[src/rtl/iob_pfsm_dwell.sv]
// Programmable FSM with per-transition dwell, run/halt/step control and a
// state breakpoint. The LUT is indexed by {state, inputs} and each word holds
// {dwell, next_state, outputs}.
module iob_pfsm_dwell #(
  parameter int unsigned STATE_W  = 2,
  parameter int unsigned INPUT_W  = 2,
  parameter int unsigned OUTPUT_W = 4,
  parameter int unsigned DWELL_W  = 8,
  parameter int unsigned ENTRY_W  = DWELL_W + STATE_W + OUTPUT_W
) (
  input  logic                       clk_i,
  input  logic                       rst_i,
  input  logic                       cke_i,
  input  logic                       lut_we_i,
  input  logic [STATE_W+INPUT_W-1:0] lut_addr_i,
  input  logic [ENTRY_W-1:0]         lut_wdata_i,
  input  logic                       run_i,
  input  logic                       halt_i,
  input  logic                       step_i,
  input  logic                       stop_i,
  input  logic                       bkpt_en_i,
  input  logic [STATE_W-1:0]         bkpt_state_i,
  input  logic [INPUT_W-1:0]         input_ports_i,
  output logic [OUTPUT_W-1:0]        output_ports_o,
  output logic [STATE_W-1:0]         state_o,
  output logic [1:0]                 mode_o,
  output logic                       bkpt_hit_o
);

  localparam int unsigned AddrW = STATE_W + INPUT_W;
  localparam int unsigned Depth = 2 ** AddrW;

  typedef enum logic [1:0] {
    StIdle = 2'd0,
    StRun  = 2'd1,
    StWait = 2'd2,
    StHalt = 2'd3
  } mode_e;

  logic [ENTRY_W-1:0]  lut_q [Depth];
  mode_e               mode_q, mode_d;
  logic [STATE_W-1:0]  state_q, state_d;
  logic [OUTPUT_W-1:0] out_q, out_d;
  logic [DWELL_W-1:0]  cnt_q, cnt_d;
  logic [STATE_W-1:0]  pend_q, pend_d;
  logic                hit_q, hit_d;
  // stepping: the current WAIT was started by step_i and returns to HALT.
  logic                stepping_q, stepping_d;
  // paused: HALT was entered from WAIT, so run_i resumes the dwell.
  logic                paused_q, paused_d;
  logic                do_eval;

  logic [AddrW-1:0]    rd_addr;
  logic [ENTRY_W-1:0]  entry;
  logic [OUTPUT_W-1:0] e_out;
  logic [STATE_W-1:0]  e_next;
  logic [DWELL_W-1:0]  e_dwell;

  assign rd_addr = {state_q, input_ports_i};
  assign entry   = lut_q[rd_addr];
  assign e_out   = entry[OUTPUT_W-1:0];
  assign e_next  = entry[OUTPUT_W +: STATE_W];
  assign e_dwell = entry[OUTPUT_W+STATE_W +: DWELL_W];

  // LUT write port; read is asynchronous so a same-cycle write sees old data.
  always_ff @(posedge clk_i) begin
    if (cke_i && lut_we_i) begin
      lut_q[lut_addr_i] <= lut_wdata_i;
    end
  end

  // Control-mode next-state and PFSM datapath update.
  always_comb begin
    mode_d     = mode_q;
    state_d    = state_q;
    out_d      = out_q;
    cnt_d      = cnt_q;
    pend_d     = pend_q;
    hit_d      = 1'b0;
    stepping_d = stepping_q;
    paused_d   = paused_q;
    do_eval    = 1'b0;

    if (stop_i) begin
      mode_d     = StIdle;
      state_d    = '0;
      cnt_d      = '0;
      stepping_d = 1'b0;
      paused_d   = 1'b0;
    end else begin
      unique case (mode_q)
        StIdle: begin
          if (run_i) mode_d = StRun;
        end
        StRun: begin
          if (halt_i) mode_d = StHalt;
          else        do_eval = 1'b1;
        end
        StWait: begin
          if (halt_i) begin
            mode_d   = StHalt;
            paused_d = 1'b1;
          end else if (cnt_q == DWELL_W'(1)) begin
            state_d    = pend_q;
            cnt_d      = '0;
            stepping_d = 1'b0;
            if (bkpt_en_i && (pend_q == bkpt_state_i)) begin
              mode_d = StHalt;
              hit_d  = 1'b1;
            end else if (stepping_q) begin
              mode_d = StHalt;
            end else begin
              mode_d = StRun;
            end
          end else begin
            cnt_d = cnt_q - DWELL_W'(1);
          end
        end
        StHalt: begin
          if (run_i) begin
            mode_d     = paused_q ? StWait : StRun;
            paused_d   = 1'b0;
            stepping_d = 1'b0;
          end else if (step_i) begin
            if (paused_q) begin
              mode_d     = StWait;
              paused_d   = 1'b0;
              stepping_d = 1'b1;
            end else begin
              do_eval = 1'b1;
            end
          end
        end
      endcase

      // One RUN-cycle evaluation, shared by RUN and single-step from HALT.
      if (do_eval) begin
        out_d = e_out;
        if (e_dwell == '0) begin
          state_d = e_next;
          if (mode_q == StRun && bkpt_en_i && (e_next == bkpt_state_i)) begin
            mode_d = StHalt;
            hit_d  = 1'b1;
          end
        end else begin
          cnt_d      = e_dwell;
          pend_d     = e_next;
          mode_d     = StWait;
          stepping_d = (mode_q == StHalt);
        end
      end
    end
  end

  // State registers; cke_i low freezes everything.
  always_ff @(posedge clk_i) begin
    if (cke_i) begin
      if (rst_i) begin
        mode_q     <= StIdle;
        state_q    <= '0;
        out_q      <= '0;
        cnt_q      <= '0;
        pend_q     <= '0;
        hit_q      <= 1'b0;
        stepping_q <= 1'b0;
        paused_q   <= 1'b0;
      end else begin
        mode_q     <= mode_d;
        state_q    <= state_d;
        out_q      <= out_d;
        cnt_q      <= cnt_d;
        pend_q     <= pend_d;
        hit_q      <= hit_d;
        stepping_q <= stepping_d;
        paused_q   <= paused_d;
      end
    end
  end

  assign output_ports_o = out_q;
  assign state_o        = state_q;
  assign mode_o         = mode_q;
  assign bkpt_hit_o     = hit_q;

endmodule

[config.mk]
export PLATFORM = asap7
export DESIGN_NAME = iob_pfsm_dwell
export DESIGN_NICKNAME = d
export VERILOG_FILES = /design/src/rtl/iob_pfsm_dwell.sv
export SDC_FILE = /design/constraint.sdc
export NUM_CORES = 1
export LEC_CHECK = 0
export BUFFER_PORTS_ARGS = -buffer_cell BUFx4_ASAP7_75t_R
export CORE_MARGIN = 1
export CORE_UTILIZATION = 45
export CORNER = TC
export CTS_CLUSTER_SIZE = 25
export DETAILED_ROUTE_END_ITERATION = 16
export HOLD_SLACK_MARGIN = 3.0
export PLACE_DENSITY = 0.7
export SLEW_MARGIN = 10
export SYNTH_ARGS = -nofsm -noshare
export SYNTH_HDL_FRONTEND = slang
export SYNTH_SLANG_ARGS = --single-unit
[constraint.sdc]
# times in ps, capacitances in fF
create_clock -name clk_i -period 342 [get_ports clk_i]
set_input_delay 68.4 -clock clk_i [delete_from_list [all_inputs] [get_ports clk_i]]
set_output_delay 68.4 -clock clk_i [all_outputs]
set_load 2 [all_outputs]
==> impl_metrics.json, run 1 <==
{
  "cts-htree-levels": 1,
  "layout.cells.most_common_list": "245 x DFFHQNx1, 189 x NAND2x1, 182 x AO21x1",
  "vdd_ir_drop_max_v": 0.003024,
  "dp_hpwl_mm": 2.507,
  "cts_buffers": 29,
  "grt_setup_unrepaired": "true",
  "finalWeightedCongestion": 0.6122,
  "avgViaCountPerCell": 7.581,
  "powerDensity_nw_per_um2": 13570,
  "warning_count_from_the_yosys_run": 1,
  "max_freq_mhz": 2946,
  "timing.critical_path.to_type": "register",
  "via_count": 11920,
  "crit_buf_inv": 2,
  "power.static_leakage_uw": 0.1632,
  "tritoncts": "done",
  "regToRegStartpoint": "state_o[1]",
  "netlist_area_sq_um": 172.8,
  "grt_pass1_wl_mm": 5.513,
  "overflow": 0,
  "p_r_area_growth_vs_syn_pct": 8.371,
  "ant_nets": 0,
  "critPathMaxFanout": 5,
  "finalSetupViolations": 0,
  "rrSetupSlack_ps": 3,
  "pwr-share-comb_pct": 23.0,
  "grt_start_max_net_pins": 35,
  "outcome": "finished, final reports clean",
  "grt_pass1_vias": 10270,
  "clkLatencyLatePin_ps": 100,
  "cells_along_the_critical_path": "BUFx6f, OR2x6, OA33x2, NAND2x1, AND4x1, AO31x2, BUFx6f, AO21x1, AO221x1",
  "drt_first_iter_violations": 340,
  "insertedDiodeCount": 0,
  "pin_count": 40,
  "fp.dieH_microns": 21.59,
  "io_buffer_count": 39,
  "wl_mm": 3.604,
  "holdPathStages": 2,
  "timing_max_transition_violations_final": 0,
  "timing.hold.worst_endpoint": "lut_q[11][0]",
  "core.rowCount": 72,
  "drtPass1Iterations": 4,
  "setup.worst_path.start_class": "register",
  "critical-path-top-cell-by-count": "BUFx6f",
  "globalRouteTotalUtil_pct": 9.240,
  "min_path_type": "primary input to register",
  "max_cap_violations": 0,
  "cp_slowest_cell": "DFFHQNx1",
  "ys_ff_latch": 245,
  "avgRoutedWirePerCell_microns": 2.293,
  "finClkSkew_ps": 5.548,
  "power.net_switching_uw": 658.2,
  "critical-path-top-delay-family": "compound AO/OA/AOI/OAI gates",
  "power.share.switching_pct": 25.91,
  "ctsRootBufferMaster": "BUFx4",
  "syn-num-nets": 1396,
  "initial_utilization_pct": 45.47,
  "cts-root-to-sink-buffers": 3,
  "die_area_sq_um": 466.3,
  "period_needed_ps": 339.4,
  "die_width_microns": 21.59,
  "synthesis.instances": 1365,
  "seq_power_share_pct": 50.0,
  "timing.reg2reg.worst_path_depth": 9,
  "clk_pin_slew_ps": 17,
  "core_area_sq_um": 380.0,
  "post_cts_hold_buffer_count": 0,
  "final_layout_size_suffix_gt1_share_pct": 31.37,
  "synth_area_per_cell_sq_um": 0.1266,
  "yosysUniqueCellTypes": 34,
  "hold_viol_final": 0,
  "timing.critical_path.slowest_cell_delay_ps": 70,
  "reg2reg_to": "cnt_q[2]",
  "arrival_ps": 427,
  "mostFrequentLayoutCell": "DFFHQNx1",
  "fin_nets": 1438,
  "power.share.clock_pct": 27.1,
  "yosysSeqAreaShare_pct": 41.35,
  "clock_sink_count": 245,
  "post-place-ws_ps": -54.79,
  "drcViolationCount": 0,
  "worst_hold_slack_ps": 11.73,
  "timing.critical_path.required_ps": 430,
  "hp-start": "lut_wdata_i[0]",
  "relSlewSlack_pct": 53.17,
  "cell_internal_pwr_uw": 1882,
  "crit_type": "register to register",
  "layout_setup_ws_ps": 2.584,
  "worst_max_slew_pin_slew_ps": 149.9,
  "fin_crit_sh_pct": 99.24
}
layout make-up:
| type | count | area [sq um] |
|---|---|---|
| Multi-Input combinational cell | 904 | 87.44 |
| Inverter | 107 | 4.709 |
| Timing Repair Buffer | 120 | 12.13 |
| Tap cell | 144 | 4.199 |
| Sequential cell | 245 | 71.44 |
| Fill cell | 1915 | 192.8 |
| Clock inverter | 1 | 0.07290 |
| Clock buffer | 51 | 7.246 |
kinds of logic (layout without fill, tap and decap cells):
group / count (synthesis) / after routing / share of synthesized area [%]
AND/OR/NAND/NOR: 458 / 458 / 23.47
AO/OA/AOI/OAI: 440 / 440 / 26.40
flip-flops: 245 / 245 / 41.35
buffers and inverters: 216 / 279 / 8.228
XOR/XNOR: 6 / 6 / 0.5570
how the worst max path moves through the flow:
| stage | from | endpoint | slack, ps | cells past startpoint |
|---|---|---|---|---|
| final | state_o[1] | cnt_q[2] | 3 | 9 |
| after global routing | state_o[1] | cnt_q[2] | -3 | 9 |
| after CTS | state_o[1] | cnt_q[2] | 4 | 9 |
| after detailed placement | input_ports_i[0] | bkpt_hit_o | -55 | 10 |
| after global placement | input_ports_i[0] | bkpt_hit_o | -52 | 10 |
| after floorplan | input_ports_i[0] | cnt_q[7] | -20 | 11 |
cell usage after synthesis:
cell type    n  area [sq um]
OAI22x1      3        0.4374
OA211x2     80         9.331
NOR2x1     134         11.72
AOI21x1      3        0.3499
AND3x1      34         2.974
XNOR2x2      4        0.6415
AND5x1       1        0.1166
OR3x1       33         2.887
AND4x1       8        0.8165
NAND2x2      2        0.2916
DFFHQNx1   245         71.44
OR2x2        4        0.3499
AOI211x1     1        0.1750
BUFx3        3        0.2624
INVx1      107         4.680
BUFx12f      6         1.575
OR3x2        1        0.1021
AOI22x1     16         2.333
XOR2x2       2        0.3208
OAI21x1      4        0.4666
OA21x2     125         12.76
NAND2x1    190         16.62
OA33x2       8         1.166
AO21x1     182         15.92
BUFx6f       5        0.7290
AO22x1       1        0.1312
AO221x1     11         1.604
NOR3x1       2        0.3208
OR4x1        4        0.4082
BUFx2       94         6.853
AND2x2      45         3.937
AO31x2       2        0.4666
BUFx4f       1        0.1166
AO32x1       4        0.4666
power by group through the flow:
| stage | logic, uW | clock network (uW) | registers, uW |
|---|---|---|---|
| after floorplan | 521 | 0 | 1280 |
| after global placement | 573 | 0 | 1300 |
| after detailed placement | 578 | 0 | 1300 |
| after CTS | 581 | 691 | 1270 |
| after global routing | 613 | 723 | 1280 |
| final | 584 | 688 | 1270 |
layer usage:
metal | track usage (%) | part of all wire, % | routed length, microns
M7 | 0.07310 | 0.083 | 3
M6 | 0 | 0 | 0
M4 | 1.559 | 9.8 | 354
M2 | 24.34 | 42 | 1519
M3 | 17.49 | 45 | 1627
M5 | 1.675 | 2.8 | 100
registers in the layout, summed over array words and instances (netlist names):
name	cells
lut_q	224
cnt_q	8
output_ports_o	4
mode_o	2
pend_q	2
state_o	2
bkpt_hit_o	1
paused_q	1
stepping_q	1
repair_timing:
action                                 CTS  global route
gates cloned                             0             1
resized for setup                        2            10
endpoints found under the hold margin    0             0
setup buffers                            0             2
pin swaps                                0            11
setup endpoints to repair                2            14
per-stage QoR:
stage / std cells / power [uW] / TNS, ps / area, sq um / utilization, %
3_5_place_dp: 1517 / 1873 / -905.2 / 179.2 / 47.15
5_1_grt: 1572 / 2615 / -21.62 / 187.2 / 49.27
2_1_floorplan: 1365 / 1804 / -200.8 / 172.9 / -
3_3_place_gp: 1517 / 1869 / -852.8 / 179.2 / 47.15
6_report: 1572 / 2540 / 0 / 187.2 / 49.27
4_1_cts: 1569 / 2542 / 0 / 186.6 / 49.09
No activity file was read; power rests on OpenSTA's default activity.
==> inputs of run 2 (changes only) <==
Settings changed: ABC_AREA set to 1.
==> impl_metrics.json, run 2 <==
{
  "cts-htree-levels": 1,
  "outcome": "finished, final reports clean",
  "yosysUniqueCellTypes": 31,
  "insertedDiodeCount": 0,
  "die_area_sq_um": 475.2,
  "synth_area_per_cell_sq_um": 0.1268,
  "post-place-ws_ps": -51.46,
  "regToRegStartpoint": "state_o[0]",
  "cts-root-to-sink-buffers": 3,
  "synth_area_leaders": "DFFHQNx1 40%, AO21x1 17%, NOR2x1 13%",
  "largest_register_ffs": 224,
  "mostFrequentLayoutCell": "AO21x1",
  "grt_pass1_vias": 10600,
  "max_freq_mhz": 3040,
  "timing.critical_path.to_type": "register",
  "layout_setup_ws_ps": 13.07,
  "die_width_microns": 21.80,
  "post_synth_most_frequent_cells": "346 x AO21x1, 267 x NOR2x1, 245 x DFFHQNx1, 110 x AOI21x1, 95 x BUFx2",
  "avgRoutedWirePerCell_microns": 2.195,
  "min_path_type": "primary input to register",
  "warning_count_from_the_yosys_run": 1,
  "dominantRegCellSynth": "DFFHQNx1",
  "ant_nets": 0,
  "netlist_area_sq_um": 176.4,
  "p_r_area_growth_vs_syn_pct": 11.18,
  "fin_crit_sh_pct": 96.18,
  "finalWeightedCongestion": 0.5524,
  "endpoint": "pend_q[0]",
  "io_buffer_count": 39,
  "crit_type": "register to register",
  "setup.worst_path.start_class": "register",
  "dp_hpwl_mm": 2.284,
  "finished_layout_cell_area_sq_um": 196.1,
  "rrSetupSlack_ps": 13,
  "period_needed_ps": 328.9,
  "synth_async_sr_flop_share_pct": 0,
  "worst_max_slew_pin_slew_ps": 97.12,
  "hold_viol_final": 0,
  "overflow": 0,
  "core_area_sq_um": 389.5,
  "arrival_ps": 423,
  "powerDensity_nw_per_um2": 13460,
  "via_count": 11750,
  "dp_cells": 1556,
  "finalSetupViolations": 0,
  "fin_setup_tns_ps": 0,
  "timing.critical_path.required_ps": 436,
  "ctsRootBufferMaster": "BUFx4",
  "fp.dieH_microns": 21.80,
  "globalRouteTotalUtil_pct": 9.040,
  "final_layout_size_suffix_gt1_share_pct": 17.96,
  "grt_start_max_net_pins": 54,
  "reg2reg_to": "pend_q[0]",
  "dpl-instance-area_sq_um": 186.1,
  "crit_path_launch": "state_o[0]",
  "synth_top_cell_by_area": "DFFHQNx1",
  "syn-num-nets": 1422,
  "tritoncts": "done",
  "total_of_fill_cells_in_the_finished_design": 1957,
  "vdd_ir_drop_max_v": 0.003284,
  "holdPathStages": 3,
  "power.static_leakage_uw": 0.1652,
  "initial_utilization_pct": 45.29,
  "drcViolationCount": 0,
  "largest-register": "lut_q",
  "max_cap_violations": 0,
  "critPathMaxFanout": 11,
  "core.rowCount": 73,
  "clock_sink_count": 245,
  "fin_nets": 1494,
  "clkLatencyLatePin_ps": 106,
  "cts_buffers": 30,
  "avgViaCountPerCell": 7.192,
  "timing_max_transition_violations_final": 0,
  "wl_mm": 3.585,
  "layout.cells.most_common_list": "346 x AO21x1, 267 x NOR2x1, 245 x DFFHQNx1",
  "pin_count": 40,
  "synthesis.instances": 1391,
  "drtPass1Iterations": 3,
  "grt_pass1_wl_mm": 5.597,
  "synth.top_cell.area_share_pct": 40.50,
  "yosysSeqAreaShare_pct": 40.50,
  "timing.reg2reg.worst_path_depth": 13,
  "finClkSkew_ps": 9.266,
  "clk_pin_slew_ps": 16,
  "ys_ff_latch": 245,
  "layoutNonFillerInstCount": 1633,
  "drt_first_iter_violations": 220,
  "finalPower_uw": 2640,
  "dominant_cell_by_count_in_the_synthesized_netlist": "AO21x1",
  "relSlewSlack_pct": 69.65
}
## run 2: changes by cell type in the layout (fill, tap and decap cells not counted), sizes merged, moves of 58 or more
cell / previous run / this run
OA21: 125 / 8
AOI21: 3 / 110
INV: 108 / 50
NAND2: 192 / 97
AO21: 182 / 346
OA211: 80 / 0
NOR2: 134 / 267
## run 2: through the flow
step | hold WS, ps | utilization (%)
6_report | 15.46 | 50.35
3_3_place_gp | 63.70 | 47.77
5_1_grt | 8.902 | 50.35
2_1_floorplan | 68.45 | -
4_1_cts | 3.074 | 50.06
3_5_place_dp | 64.58 | 47.77
## run 2: area by class of cell
cell class              count  area (sq um)  area share, %
multi-input cells         982         93.31          47.57
repair buffers            155         16.48          8.400
well taps                 146         4.257          2.171
clock buffers              54         7.873          4.014
clock inverters             2        0.4520         0.2304
inverters                  49         2.333          1.189
flip-flops and latches    245         71.44          36.42
## run 2: cell families after synthesis
group	synth area share (%)
xor+xnor	0.8182
flops	40.50
simple gates	21.74
compound gates	30.33
buf+inv	6.612
## run 2: where the power goes
group	leakage (uW)	switching (uW)	total, uW	internal (uW)
clock	0.0106	315	736	421
sequential	0.0559	152	1320	1170
combinational	0.0987	251	584	333
## run 2: critical path: stages, from the launching register on
cell and delay (ps):
DFFHQNx1 64, INVx2 26, BUFx6f 31, AOI21x1 14
AOI21x1 18, NAND2x1 14, NAND2x1 20, NOR2x1 16
NAND2x1 19, OAI21x1 13, BUFx6f 26, AOI21x1 21
NAND2x1 18, NAND2x2 12
## run 2: repair_timing
action / CTS / global route
cloned: 0 / 1
endpoints found under the setup margin: 1 / 8
resized for setup: 1 / 6
hold endpoints to repair: 65 / 57
hold buffers: 8 / 10
setup buffers: 0 / 2
## run 2: layer usage
metal | share of wire, % | GRT usage (%) | wire (microns) | vias to the layer above
M2 | 41 | 22.32 | 1458 | 6365
M6 | 0 | 0 | 0 | 0
M3 | 48 | 18.15 | 1728 | 534
M4 | 9.2 | 2.015 | 331 | 58
M1 | - | - | - | 4788
M5 | 1.9 | 1.402 | 67 | 0
M7 | 0 | 0 | 0 | -
## run 2: worst min-delay path by stage
stage / startpoint / to / slack (ps)
global placement: output_ports_o[2] / output_ports_o[2] / 64
CTS: lut_wdata_i[6] / lut_q[15][6] / 3
floorplan: mode_o[0] / mode_o[0] / 68
global route: halt_i / paused_q / 9
detailed placement: output_ports_o[3] / output_ports_o[3] / 65
finish: halt_i / paused_q / 15
==> inputs of run 3 (changes only) <==
Settings changed: CTS_BUF_LIST set to BUFx4_ASAP7_75t_R BUFx8_ASAP7_75t_R, SKIP_LAST_GASP set to 1.
==> impl_metrics.json, run 3 (synthesized netlist as in run 2, its figures left out) <==
{
  "outcome": "finished, final reports clean",
  "drtPass1Iterations": 3,
  "overflow": 0,
  "insertedDiodeCount": 0,
  "setup.worst_path.start_class": "register",
  "timing.reg2reg.worst_path_depth": 13,
  "cts-htree-levels": 1,
  "final_util_pct": 50.51,
  "critPathMaxFanout": 8,
  "hold_viol_final": 0,
  "core_area_sq_um": 389.5,
  "fin_setup_tns_ps": 0,
  "final_layout_size_suffix_gt1_share_pct": 17.96,
  "worst_max_slew_pin_slew_ps": 90.42,
  "ant_nets": 0,
  "largest_register_ffs": 224,
  "cts_buffers": 30,
  "io_buffer_count": 39,
  "layout.cells.most_common_list": "346 x AO21x1, 267 x NOR2x1, 245 x DFFHQNx1",
  "dpl-instance-area_sq_um": 186.1,
  "die_area_sq_um": 475.2,
  "via_count": 11880,
  "reg2reg_to": "pend_q[0]",
  "powerDensity_nw_per_um2": 13640,
  "finished_layout_cell_area_sq_um": 196.8,
  "finalWeightedCongestion": 0.5524,
  "initial_utilization_pct": 45.29,
  "grt_start_max_net_pins": 54,
  "p_r_area_growth_vs_syn_pct": 11.53,
  "rrSetupSlack_ps": 15,
  "cts-root-to-sink-buffers": 3,
  "mostFrequentLayoutCell": "AO21x1",
  "timing.critical_path.to_type": "primary output",
  "wl_mm": 3.598,
  "relSlewSlack_pct": 71.74,
  "period_needed_ps": 331.3,
  "pin_count": 40,
  "fin_crit_sh_pct": 96.86,
  "avgViaCountPerCell": 7.273,
  "min_path_type": "primary input to register",
  "clkLatencyLatePin_ps": 105,
  "grt_setup_unrepaired": "true",
  "total_of_fill_cells_in_the_finished_design": 1949,
  "grt_pass1_wl_mm": 5.604,
  "power.static_leakage_uw": 0.1662,
  "globalRouteTotalUtil_pct": 9.041,
  "crit_path_launch": "state_o[0]",
  "timing_max_transition_violations_final": 0,
  "dp_hpwl_mm": 2.284,
  "die_width_microns": 21.80,
  "fp.dieH_microns": 21.80,
  "fin_nets": 1494,
  "max_cap_violations": 0,
  "clk_pin_slew_ps": 17,
  "crit_type": "register to primary output",
  "drcViolationCount": 0,
  "regToRegStartpoint": "state_o[0]",
  "vdd_ir_drop_max_v": 0.003295,
  "max_freq_mhz": 3019,
  "timing.critical_path.required_ps": 274,
  "holdPathStages": 3,
  "tritoncts": "done",
  "clock_sink_count": 245,
  "finClkSkew_ps": 9.004,
  "timing.hold.worst_endpoint": "paused_q",
  "grt_pass1_vias": 10590,
  "finalSetupViolations": 0,
  "drt_first_iter_violations": 225,
  "ctsRootBufferMaster": "BUFx4",
  "largest-register": "lut_q",
  "core.rowCount": 73,
  "arrival_ps": 263,
  "avgRoutedWirePerCell_microns": 2.203,
  "hp-start": "halt_i"
}
## run 3: per-layer routing
metal / global-route usage [%] / up-vias / wire (microns)
M4: 2.169 / 59 / 330
M3: 18.25 / 541 / 1737
M2: 22.13 / 6489 / 1467
M7: 0 / - / 0
M6: 0 / 0 / 0
M5: 1.326 / 0 / 63
M1: - / 4788 / -
## run 3: layout make-up
class	instances	area, sq um	share of cell area [%]
clock inverter	5	0.6269	0.3186
multi-input combinational	982	93.31	47.42
inverter	49	2.333	1.186
tap	146	4.257	2.164
clock buffer	51	8.340	4.239
timing repair buffer	155	16.45	8.359
sequential	245	71.44	36.31
## run 3: critical path: stages (launching register included)
cell	delay [ps]
DFFHQNx1	65
INVx2	25
BUFx3	33
BUFx4	32
## run 3: repair_timing
| action | 4_1_cts | 5_1_grt |
|---|---|---|
| endpoints found under the setup margin | 1 | 8 |
| setup buffers | 0 | 2 |
| hold endpoints to repair | 64 | 51 |
| hold buffers | 8 | 10 |
| cloned | 0 | 1 |
| resized for setup | 1 | 5 |
## run 3: how the worst max path moves through the flow
| stage | to | slack [ps] | depth (start not counted) |
|---|---|---|---|
| 2_1_floorplan | pend_q[0] | -10 | 16 |
| 3_3_place_gp | bkpt_hit_o | -49 | 12 |
| 3_5_place_dp | bkpt_hit_o | -51 | 12 |
| 4_1_cts | cnt_q[3] | 2 | 13 |
| 5_1_grt | state_o[0] | -2 | 3 |
| 6_report | state_o[0] | 11 | 3 |
## run 3: report_power, final
part / switching [uW] / internal (uW)
clock: 312 / 468
sequential: 152 / 1170
combinational: 251 / 333
total: 714 / 1970
## run 3: per-stage QoR
| stage | hold WS (ps) | setup WS, ps | std cells | power [uW] |
|---|---|---|---|---|
| 3_5_place_dp | 64.58 | -51.46 | 1556 | 1923 |
| 4_1_cts | 3.084 | 1.509 | 1620 | 2689 |
| 2_1_floorplan | 68.45 | -9.838 | 1391 | 1846 |
| 6_report | 16.28 | 10.72 | 1633 | 2684 |
| 3_3_place_gp | 63.70 | -48.53 | 1556 | 1918 |
| 5_1_grt | 9.470 | -1.729 | 1633 | 2764 |
